--- config.mk ---
export PLATFORM = ihp-sg13g2
export DESIGN_NAME = if_fetch_unit
export DESIGN_NICKNAME = d
export VERILOG_FILES = /design/src/rtl/cpu554_pkg.sv /design/src/rtl/fetch_perf_cnt.sv /design/src/rtl/if_fetch_unit.sv
export SDC_FILE = /design/constraint.sdc
export NUM_CORES = 1
export LEC_CHECK = 0
export BUFFER_PORTS_ARGS = -buffer_cell sg13g2_buf_2
export CAP_MARGIN = 0
export CELL_PAD_IN_SITES_DETAIL_PLACEMENT = 1
export CELL_PAD_IN_SITES_GLOBAL_PLACEMENT = 2
export CORE_MARGIN = 25
export CORE_UTILIZATION = 31
export CTS_BUF_LIST = sg13g2_buf_8
export DETAILED_ROUTE_END_ITERATION = 8
export PLACE_DENSITY_LB_ADDON = 0.1
export SYNTH_ARGS = -nofsm -noshare
export SYNTH_HDL_FRONTEND = slang
export SYNTH_HIERARCHICAL = 1
export SYNTH_SLANG_ARGS = --single-unit
--- constraint.sdc ---
create_clock -name clk -period 1.65 [get_ports clk]
set_input_delay 0.0825 -clock clk [delete_from_list [all_inputs] [get_ports clk]]
set_output_delay 0.0825 -clock clk [all_outputs]
set_load 0.1 [all_outputs]
--- src/rtl/cpu554_pkg.sv ---
// rtl/cpu554_pkg.sv - shared types and constants for the 554 CPU fetch stage
package cpu554_pkg;

  localparam int PC_W = 32;

  // Instruction value that the IF/ID register also resets to; presented as a bubble.
  localparam logic [31:0] NOP_INSTR = 32'h0000_0000;

  typedef enum logic [1:0] {
    FETCH = 2'd0,
    WAIT  = 2'd1,
    HOLD  = 2'd2,
    DROP  = 2'd3
  } fetch_state_t;

  // Instructions are word aligned, so the low two bits of any target are ignored.
  function automatic logic [PC_W-1:0] align_pc(input logic [PC_W-1:0] addr);
    return {addr[PC_W-1:2], 2'b00};
  endfunction

endpackage

--- src/rtl/fetch_perf_cnt.sv ---
// rtl/fetch_perf_cnt.sv - delivered-instruction and wait-cycle counters for the fetch stage
module fetch_perf_cnt
  import cpu554_pkg::*;
(
  input  logic            clk,
  input  logic            rst_n,
  input  logic            deliver,
  input  logic            wait_cycle,
  output logic [PC_W-1:0] fetch_cnt,
  output logic [PC_W-1:0] wait_cnt
);

  // Both counters free-run and wrap; they only move on their qualifying events.
  always_ff @(posedge clk or negedge rst_n) begin
    if (!rst_n) begin
      fetch_cnt <= '0;
      wait_cnt  <= '0;
    end else begin
      if (deliver)
        fetch_cnt <= fetch_cnt + 1'b1;
      if (wait_cycle)
        wait_cnt <= wait_cnt + 1'b1;
    end
  end

endmodule

--- src/rtl/if_fetch_unit.sv ---
// rtl/if_fetch_unit.sv - instruction fetch stage (optional counters under IF_PERF_CNT_EN)
module if_fetch_unit
  import cpu554_pkg::*;
#(
  parameter logic [31:0] RESET_PC = 32'h0000_0000,
  parameter logic [31:0] PC_INC   = 32'd4
) (
  input  logic        clk,
  input  logic        rst_n,
  input  logic        stall,
  input  logic        redirect,
  input  logic [31:0] redirect_pc,
  output logic        imem_req,
  output logic [31:0] imem_addr,
  input  logic [31:0] imem_rdata,
  input  logic        imem_rvalid,
  output logic [31:0] instruction_out,
  output logic [31:0] pc_out,
  output logic        if_bubble
`ifdef IF_PERF_CNT_EN
  ,
  output logic [31:0] perf_fetch_cnt,
  output logic [31:0] perf_wait_cnt
`endif
);

  fetch_state_t    state;
  logic [PC_W-1:0] pc;
  logic [31:0]     instr_buf;

  // Fetch FSM: one outstanding read; redirect beats stall and rvalid in every state.
  always_ff @(posedge clk or negedge rst_n) begin
    if (!rst_n) begin
      state     <= FETCH;
      pc        <= RESET_PC;
      instr_buf <= NOP_INSTR;
    end else begin
      case (state)
        FETCH: begin
          if (redirect) begin
            // The read to the old pc is already out; its response must be swallowed.
            pc    <= align_pc(redirect_pc);
            state <= DROP;
          end else begin
            state <= WAIT;
          end
        end
        WAIT: begin
          if (redirect) begin
            pc    <= align_pc(redirect_pc);
            state <= imem_rvalid ? FETCH : DROP;
          end else if (imem_rvalid && !stall) begin
            pc    <= pc + PC_INC;
            state <= FETCH;
          end else if (imem_rvalid) begin
            instr_buf <= imem_rdata;
            state     <= HOLD;
          end
        end
        HOLD: begin
          if (redirect) begin
            pc    <= align_pc(redirect_pc);
            state <= FETCH;
          end else if (!stall) begin
            pc    <= pc + PC_INC;
            state <= FETCH;
          end
        end
        DROP: begin
          if (redirect)
            pc <= align_pc(redirect_pc);
          if (imem_rvalid)
            state <= FETCH;
        end
        default: state <= FETCH;
      endcase
    end
  end

  // Request only from FETCH, and never while reset is held.
  always_comb begin
    imem_req  = rst_n && (state == FETCH);
    imem_addr = pc;
    pc_out    = pc;
  end

  // Present real data only when it is being handed over; everything else is a bubble.
  always_comb begin
    instruction_out = NOP_INSTR;
    if_bubble       = 1'b1;
    if (!redirect) begin
      case (state)
        WAIT: begin
          if (imem_rvalid) begin
            instruction_out = imem_rdata;
            if_bubble       = 1'b0;
          end
        end
        HOLD: begin
          instruction_out = instr_buf;
          if_bubble       = 1'b0;
        end
        default: ;
      endcase
    end
  end

`ifdef IF_PERF_CNT_EN
  logic deliver;
  logic wait_cycle;

  // A delivery is an instruction accepted by IF/ID; waiting is WAIT/DROP time without one.
  always_comb begin
    deliver    = !redirect && !stall &&
                 (((state == WAIT) && imem_rvalid) || (state == HOLD));
    wait_cycle = ((state == WAIT) || (state == DROP)) && !deliver;
  end

  fetch_perf_cnt u_perf (
    .clk        (clk),
    .rst_n      (rst_n),
    .deliver    (deliver),
    .wait_cycle (wait_cycle),
    .fetch_cnt  (perf_fetch_cnt),
    .wait_cnt   (perf_wait_cnt)
  );
`endif

endmodule

== Word level (Yosys, flattened, before mapping) ==
Cells that the tools add are included.

* Bitwise logic cells: 2
* Add/subtract/negate cells: 1
* Reductions and logical operators: 8
* Muxes and demuxes: 21
* Equality and inequality tests: 8

{| class="wikitable"
|+ Operators by type and width
! cell !! count
|-
| $mux 32 || 7
|-
| $pmux 32 s3 || 1
|-
| $pmux 32 s2 || 1
|-
| $add 32x3->32 const B || 1
|-
| $mux 2 || 8
|-
| $pmux 2 s4 || 1
|-
| $ne 3x3->1 const B || 2
|-
| $reduce_and 3->1 || 2
|-
| $eq 2x2->1 const B || 2
|-
| $ne 4x4->1 const B || 1
|-
| $reduce_and 4->1 || 1
|-
| $eq 2x1->1 const B || 1
|-
| $logic_and 1x1->1 || 2
|-
| $logic_not 2->1 || 1
|-
| $mux 1 || 2
|-
| $ne 2x1->1 const B || 1
|-
| $ne 2x2->1 const B || 1
|-
| $not 1->1 || 2
|-
| $pmux 1 s2 || 1
|-
| $reduce_or 2->1 || 1
|-
| $logic_not 1->1 || 1
|}

* Output and inout port bits: 98
* Register bits after elaboration: 66
* Word-level logic and storage cells: 43
* Input port bits: 69

== Depth between registers and ports, before layout ==
Gate-level depths: netlist (run 1).

* Word-level depth: 5
* Depth in mapped cells: 8
* Depth with buffers taken out: 5

== Worst setup path before layout (run 1) ==
Ideal clock, no wire load.

* Kind: reg2reg
* Start point: reg pc[2], in the netlist imem_addr[2]
* End point: reg pc[25], in the netlist imem_addr[25]
* Arrival time: 1.564 ns
* Clock period less this slack: 1.696 ns
* Stages on the path, launching flop included: 9
* Setup time: 0.131 ns
* Path buffers: 3
* Data required time: 1.519 ns
* Setup slack: -0.046 ns
* Path through: dfrbpq_1 > buf_8 > and4_1 > buf_4 > nand4_1 > buf_4 > nor4_2 > and4_2 > a221oi_1

* Cells in the longest elaborated chain, start to end: 4
* Elaborated cells on any way between the ends: 6
* Classes of those cells: 1 x add/sub; 5 x mux

{| class="wikitable"
|+ Ends and longest elaborated chain
! item !! RTL line !! RTL
|-
| from (decl) || if_fetch_unit.sv:28 || <nowiki>logic [PC_W-1:0] pc;</nowiki>
|-
| from (signal assigned) || if_fetch_unit.sv:42 || <nowiki>pc <= align_pc(redirect_pc);</nowiki>
|-
| from (signal assigned) || if_fetch_unit.sv:50 || <nowiki>pc <= align_pc(redirect_pc);</nowiki>
|-
| from (signal assigned) || if_fetch_unit.sv:53 || <nowiki>pc <= pc + PC_INC;</nowiki>
|-
| $add 32x3->32 * || if_fetch_unit.sv:53, if_fetch_unit.sv:65 ||
|-
| $mux 32 (on tied branches) || if_fetch_unit.sv:52, if_fetch_unit.sv:64 ||
|-
| $mux 32 (on tied branches) || if_fetch_unit.sv:49, if_fetch_unit.sv:61 ||
|-
| $pmux 32 s3 * || if_fetch_unit.sv:38 || <nowiki>case (state)</nowiki>
|}

Mark *: on every way between the ends. The rest lies on a longest branch, timed or not. The select of a mux whose other input is x is not followed.
A chain may end at the register's enable or synchronous reset.

== Final worst setup path (run 1) ==
* Start point: reg pc[4], in the netlist imem_addr[4]
* End point: reg pc[26], in the netlist imem_addr[26]

Same word-level chain as after synthesis.

==> results.toml, run 1 <==
[run_status]
run_status = "complete, but fails checks"
failed_checks = "fanout limit"

[global_routing]
grt_antenna_before_repair = 0
track_usage_pct = 6.87
first_global_vias = 4206
grt_first_pass_wirelength_mm = 31.1
overflow = 0
grt_start_max_net_pins = 17

[sta]
maxSlewHeadroom_pct = 84.7
timing.fmax_mhz = 670
fanout_violations = 1
worst_slew_pin_slew_ns = 0.383
clock-skew-final_ns = 0.00370
fin_crit_sh_pct = 90.4
setup-tns-final_ns = 0
final.setup.worst_slack_ns = 0.158
finalHoldViolCount = 0
rsz0062_at_grt = "false"
finalSetupViolCount = 0
maxSlewViolCount = 0
min_period_ns = 1.49

[placed_design]
placedCellCount = 619
placed_standard_cell_area_um2 = 8400
dp.final_hpwl_mm = 17.0
post-place-ws_ns = 0.0852
place.port_buffers = 160
routabilityCongestion = 0.538

[min_path]
worst_hold_path_type = "in -> reg"
hold_depth = 3

[floorplan]
dieArea_um2 = 40300
num_rows = 39
initial_core_util_pct = 31.9
die-height_um = 201
coreArea_um2 = 22100
io_pins = 167
well_tap_count = 0
die_width_um = 201

[critical_path]
arrival_ns = 1.60
setup.worst_path.class = "reg -> reg"
crit_path_start_kind = "flip-flop"
path_max_fanout = 6
cp_data_required_time_ns = 1.75
end_kind = "flip-flop"
timing.reg2reg.worst_path_depth = 7

[route]
drc_errors = 0
drt_pass1_iterations = 4
ant_nets = 0
detailedRoute.firstIterationViolations = 185
drt-wirelength-per-cell_um = 31.7
routed-via-count = 3744
drt_via_density = 5.72
wirelength_routed_mm = 20.7

[yosys]
yosysWarnings = 3
yosys.area_share.xor_xnor_pct = 0.206
synth.cell_area_um2 = 7050
synth_simple_gate_area_share_pct = 18.2
synth_cells = 460
synthDistinctLibCells = 33
synth_comb_area_leader = "simple AND/OR/NAND/NOR gates"
synth.top_cell.area_share_pct = 44.5
synth_area_leader_cell = "sg13g2_dfrbpq_1"
synth_compound_gate_area_share_pct = 15.6
post_synth.cell_area_avg_um2 = 15.3
ys_ff_latch = 64
ys_seq_area_share_pct = 44.5
synth.area.top_cells = "sg13g2_dfrbpq_1 (44%), sg13g2_mux2_1 (8.2%), sg13g2_a22oi_1 (6.5%)"
synthMuxAreaShare_pct = 8.23

[clock_tree]
clkSlewWorstSetupHoldPaths_ns = 0.03
cts_made_buffers = 17
cts_buffer_depth = 2
cts_tree = "built"
clock_latency_ns = 0.23
cts_root_buffer = "sg13g2_buf_8"
cts-htree-levels = 4
clock_sinks = 64

[layout]
antennaDiodeCount = 0
share_of_post_route_cells_with_drive_strength_above_1_pct = 30.3
area.growth.synth_to_final_pct = 26.3
final_cell_mix = "sg13g2_buf_2 (170), sg13g2_dfrbpq_1 (63), sg13g2_buf_1 (60)"
design.final.nets = 710
filler_cell_count = 1633
final_design_area_no_fill_um2 = 8910
final_cell_count_no_fill = 654
commonest_non_fill_non_tap_cell_in_the_layout = "sg13g2_buf_2"

[power]
total_leakage_power_nw = 819
report.power.total_mw = 9.67
ir_worst_vdd_mv = 11.9
p_per_area_nw_per_um2 = 1090

[job]
maxCapViolCount = 0
## cell type report
cell class	instances	area (um^2)	area share [%]
Clock buffer	17	401	4.50
Clock inverter	15	81.6	0.916
Inverter	44	240	2.69
Multi-Input combinational cell	276	2980	33.4
Sequential cell	64	3140	35.2
Tie cell	4	29.0	0.326
Timing Repair Buffer	234	2040	23.0
## metrics by stage
stage,util [%],hold slack [ns]
2_1_floorplan,-,0.180
3_3_place_gp,37.9,0.268
3_5_place_dp,37.9,0.273
4_1_cts,40.1,0.0251
5_1_grt,40.2,0.0302
6_report,40.2,0.0415
## cell families (layout without fill, tap and decap cells)
| family | after synthesis | count (layout) |
|---|---|---|
| and+or+nand+nor | 134 | 134 |
| buffers and inverters | 119 | 310 |
| AOI/OAI and AO/OA | 109 | 109 |
| DFF | 64 | 64 |
| muxes | 32 | 32 |
| other | 1 | 4 |
| xor gates and xnor gates | 1 | 1 |
## synthesized netlist by cell type (all sizes together)
cell type  count
a21o           5
a21oi         29
a221oi         3
a22oi         42
and2           4
and3           2
and4           3
buf           75
dfrbpq        64
inv           44
mux2          32
nand2         17
nand2b        11
nand3         24
nand3b         6
nand4         13
nor2          18
nor2b          4
nor3          16
nor4           7
o21ai         30
or2            6
or4            3
tielo          1
xnor2          1
## power by group
group	switching (mW)	internal, mW
sequential	0.410	3.06
combinational	3.80	1.12
clock	0.493	0.776
## sequential cells by signal, indices dropped and copies added (netlist names)
name	count
imem_addr	30
state	2
instr_buf	32
## path summary, 6_finish.rpt
path / from / to / slack, ns
min in group asynchronous: rst_n / instr_buf[6] / 0.06
setup reg to reg: imem_addr[4] / imem_addr[26] / 0.16
hold / removal: redirect_pc[24] / imem_addr[24] / 0.04
hold reg to reg: instr_buf[19] / instr_buf[19] / 0.32
max in group asynchronous: rst_n / imem_addr[9] / 1.06
setup / recovery: imem_addr[4] / imem_addr[26] / 0.16
## metal layers
metal / GRT usage [%] / wire, um
Metal2: 17.1 / 11500
Metal3: 11.0 / 9140
Metal4: 0 / 60
Metal5: 0 / 0
## worst max-delay path: stages (launching register included)
cell and delay [ns]:
sg13g2_dfrbpq_1 0.23, sg13g2_and4_1 0.27, sg13g2_nand4_1 0.29, sg13g2_nor4_2 0.18
sg13g2_buf_2 0.13, sg13g2_buf_2 0.09, sg13g2_nand3_1 0.09, sg13g2_a21oi_1 0.07
## repair_timing
action | in CTS | in global routing
endpoints found under the setup margin | 0 | 14
hold buffers | 0 | 0
setup buffers | 0 | 3
gates resized for setup | 0 | 2
Power figures use the tool's default switching activity.
==> run 2: changes to the inputs <==
--- a/config.mk
+++ b/config.mk
@@ -16,2 +16,4 @@
 export PLACE_DENSITY_LB_ADDON = 0.1
+export RECOVER_POWER = 25
+export SKIP_CTS_REPAIR_TIMING = 1
 export SYNTH_ARGS = -nofsm -noshare
==> constraint.sdc (replaced) <==
create_clock -name clk -period 1.65 [get_ports clk]
set_input_delay 0 -clock clk [delete_from_list [all_inputs] [get_ports clk]]
set_output_delay 0 -clock clk [all_outputs]
set_load 0.1 [all_outputs]
==> results.toml, run 2 (same netlist as run 1, synthesis figures left out) <==
[sta]
clock-skew-final_ns = 0.00327
finalHoldViolCount = 1
finalSetupViolCount = 0
min_period_ns = 1.52
worst_slew_pin_slew_ns = 0.535
rsz0062_at_grt = "false"
setup-tns-final_ns = 0
maxSlewHeadroom_pct = 78.6
fin_crit_sh_pct = 92.2
maxSlewViolCount = 0
fanout_violations = 1
final.hold.worst_slack_ns = -0.00477
timing.fmax_mhz = 657

[run_status]
run_status = "complete, but fails checks"
failed_checks = "hold timing, fanout limit"

[global_routing]
overflow = 0
grt_antenna_before_repair = 0
grt_start_max_net_pins = 17
track_usage_pct = 6.64
grt_first_pass_wirelength_mm = 30.0
first_global_vias = 4153

[floorplan]
dieArea_um2 = 40300
coreArea_um2 = 22100
well_tap_count = 0
die-height_um = 201
die_width_um = 201
num_rows = 39
initial_core_util_pct = 31.9
io_pins = 167

[layout]
final_cell_mix = "sg13g2_buf_2 (166), sg13g2_dfrbpq_1 (63), sg13g2_buf_1 (61)"
antennaDiodeCount = 0
area.growth.synth_to_final_pct = 35.2
filler_cell_count = 1603
final_cell_count_no_fill = 691
share_of_post_route_cells_with_drive_strength_above_1_pct = 28.4
max_flop_register = "instr_buf"
multiInputGateArea_um2 = 2980
design.final.nets = 747
commonest_non_fill_non_tap_cell_in_the_layout = "sg13g2_buf_2"
final_design_area_no_fill_um2 = 9540
register_area_um2 = 3140
max_ffs_per_register = 32

[placed_design]
placedCellCount = 616
placed_standard_cell_area_um2 = 8380
routabilityCongestion = 0.539
dp.final_hpwl_mm = 16.9
place.port_buffers = 160

[clock_tree]
cts_root_buffer = "sg13g2_buf_8"
clkSlewWorstSetupHoldPaths_ns = 0.03
cts-htree-levels = 4
cts_buffer_depth = 2
clock_latency_ns = 0.22
cts_made_buffers = 17
cts_tree = "built"
clock_sinks = 64

[route]
drt_via_density = 5.67
wirelength_routed_mm = 21.0
routed-via-count = 3921
drt_pass1_iterations = 4
drc_errors = 0
drt-wirelength-per-cell_um = 30.5
detailedRoute.firstIterationViolations = 154
ant_nets = 0

[critical_path]
end_kind = "flip-flop"
reg2reg_setup_slack_ns = 0.13
crit_path_start_kind = "flip-flop"
setup.worst_path.class = "reg -> reg"
arrival_ns = 1.61
path_max_fanout = 7
cp_data_required_time_ns = 1.74

[min_path]
worst_hold_path_type = "in -> reg"

[power]
total_leakage_power_nw = 789
ir_worst_vdd_mv = 10.4
p_per_area_nw_per_um2 = 1020

[job]
maxCapViolCount = 0
## run 2: cell type report
class | instances | area share [%]
tie cells | 4 | 0.304
repair buffers | 271 | 28.0
flip-flops and latches | 64 | 32.9
inverters | 44 | 2.51
multi-input cells | 276 | 31.3
clock buffers | 17 | 4.20
clock inverters | 15 | 0.856
## run 2: path summary, 6_finish.rpt
path | to | cells past startpoint | startpoint
max | imem_addr[25] | 6 | imem_addr[4]
min | imem_addr[11] | 3 | redirect_pc[11]
max reg2reg | imem_addr[25] | 6 | imem_addr[4]
min reg2reg | instr_buf[16] | 1 | instr_buf[16]
max in group asynchronous | imem_addr[15] | 3 | rst_n
min in group asynchronous | instr_buf[8] | 1 | rst_n
## run 2: power breakdown
group          switching, mW  internal [mW]
sequential             0.412           3.06
clock                  0.492          0.776
combinational           3.83           1.17
total                   4.73           5.01
## run 2: critical path, stage by stage, from the launching register on
cell and delay (ns):
sg13g2_dfrbpq_1 0.24, sg13g2_and4_1 0.27, sg13g2_nand4_1 0.30, sg13g2_nor4_2 0.19
sg13g2_buf_2 0.15, sg13g2_and4_2 0.20, sg13g2_a221oi_1 0.04
## run 2: metal layers
metal   GRT usage [%]  wire length [um]
Metal3           10.8              9320
Metal2           16.4             11600
Metal5              0                 9
Metal4              0               120
## run 2: stage by stage
| stage | setup WS [ns] | utilization (%) | total power [mW] |
|---|---|---|---|
| final | 0.128 | 43.1 | 9.74 |
| after CTS | 0.0375 | 40.0 | 9.78 |
| after global placement | 0.146 | 37.8 | 8.43 |
| after detailed placement | 0.0897 | 37.8 | 8.48 |
| after floorplan | 0.0226 | - | 7.45 |
| after global routing | 0.0363 | 43.1 | 10.2 |
==> run 3: changes to the inputs <==
Settings changed: SETUP_SLACK_MARGIN from default to 0.3.
==> results.toml, run 3 (same netlist as run 1, synthesis figures left out) <==
[power]
total_leakage_power_nw = 765
ir_worst_vdd_mv = 15.0
report.power.total_mw = 10.1
p_per_area_nw_per_um2 = 985

[sta]
maxSlewViolCount = 0
timing.fmax_mhz = 780
rsz0062_at_grt = "true"
final.setup.worst_slack_ns = 0.367
min_period_ns = 1.28
maxSlewHeadroom_pct = 87.8
worst_slew_pin_slew_ns = 0.306
final.hold.worst_slack_ns = -0.0119
setup-tns-final_ns = 0
finalHoldViolCount = 2
finalSetupViolCount = 0
clock-skew-final_ns = 0.00457
fanout_violations = 1
fin_crit_sh_pct = 77.7

[clock_tree]
cts_tree = "built"
cts_made_buffers = 17
cts_buffer_depth = 2
clkSlewWorstSetupHoldPaths_ns = 0.03
cts_root_buffer = "sg13g2_buf_8"
cts-htree-levels = 4
clock_latency_ns = 0.23
clock_sinks = 64

[critical_path]
cp_common_cell = "sg13g2_buf_2"
cp_data_required_time_ns = 1.65
crit_path_start_kind = "flip-flop"
path_max_fanout = 7
setup.worst_path.class = "reg -> out"
cp_top_family = "buffers and inverters"
cp_cell_instances = "buf_2 > nand2b_2 > nor2_2 > buf_8 > buf_2 > a22oi_1 > inv_1 > buf_4"
critPathMaxStageDelay_ns = 0.20
timing.critical_path.slowest_stage_cell = "sg13g2_dfrbpq_1"
worst-path-buf-inv = 5
end_kind = "output port"
arrival_ns = 1.28

[global_routing]
metal4_usage_pct = 0
gr-max-usage-layer = "Metal2"
metal3_track_utilization_from_global_routing_pct = 11.1
track_usage_pct = 6.89
grt_antenna_before_repair = 0
grt_start_max_net_pins = 17
grt_first_pass_wirelength_mm = 30.8
overflow = 0
metal2_use_gr_pct = 17.1
first_global_vias = 4205

[layout]
design.final.nets = 776
fin_util_pct = 46.5
area.growth.synth_to_final_pct = 46.0
max_flop_register = "instr_buf"
antennaDiodeCount = 0
final_cell_count_no_fill = 717
final_cell_mix = "sg13g2_buf_2 (140), sg13g2_buf_1 (68), sg13g2_inv_1 (56)"
share_of_post_route_cells_with_drive_strength_above_1_pct = 34.0
commonest_non_fill_non_tap_cell_in_the_layout = "sg13g2_buf_2"
final_design_area_no_fill_um2 = 10300
max_ffs_per_register = 32

[floorplan]
die-height_um = 201
io_pins = 167
die_width_um = 201
coreArea_um2 = 22100
well_tap_count = 0
num_rows = 39
initial_core_util_pct = 31.9
dieArea_um2 = 40300

[route]
drt_via_density = 5.62
drt-wirelength-per-cell_um = 30.6
detailedRoute.firstIterationViolations = 195
wirelength_routed_mm = 22.0
drt_pass1_iterations = 4
routed-via-count = 4026
drc_errors = 0
ant_nets = 0

[job]
maxCapViolCount = 0

[min_path]
worst_hold_path_type = "in -> reg"

[placed_design]
placed_standard_cell_area_um2 = 8460
post-place-ws_ns = 0.149
placedCellCount = 615
dp.final_hpwl_mm = 17.1
routabilityCongestion = 0.565
place.port_buffers = 160

[run_status]
failed_checks = "hold timing, fanout limit"
run_status = "complete, but fails checks"
[run 3: area by class of cell]
| cell class | count | area (um^2) |
|---|---|---|
| fill | 1538 | 11900 |
| timing repair buffer | 300 | 3370 |
| sequential | 64 | 3170 |
| multi-input combinational | 276 | 3020 |
| clock buffer | 17 | 401 |
| inverter | 44 | 240 |
| clock inverter | 12 | 65.3 |
| tie | 4 | 29.0 |
[run 3: worst register-to-register path, stage by stage, from the launching register on]
cell and delay [ns]:
sg13g2_dfrbpq_2 0.20, sg13g2_and4_2 0.21, sg13g2_nand4_1 0.11, sg13g2_buf_4 0.12
sg13g2_nor4_2 0.14, sg13g2_buf_2 0.14, sg13g2_nand3_1 0.09, sg13g2_a221oi_1 0.14
[run 3: where the power goes]
part	switching, mW	internal [mW]
logic	3.92	1.47
registers	0.391	3.11
clock network	0.480	0.770
[run 3: per-layer routing]
metal / vias up / wire length [um]
Metal3: 21 / 9650
Metal5: - / 0
Metal4: 0 / 112
Metal1: 2128 / -
Metal2: 1877 / 12200
[run 3: worst paths after layout]
path                       depth (start not counted)       startpoint                 end  slack, ns
max                                                8         state[0]  instruction_out[9]       0.37
min                                                3  redirect_pc[12]       imem_addr[12]      -0.01
max reg2reg                                        7     imem_addr[4]       imem_addr[25]       0.38
min reg2reg                                        2    imem_addr[17]       imem_addr[17]       0.31
max in group asynchronous                          3            rst_n        imem_addr[3]       0.90
min in group asynchronous                          1            rst_n       imem_addr[12]       0.21
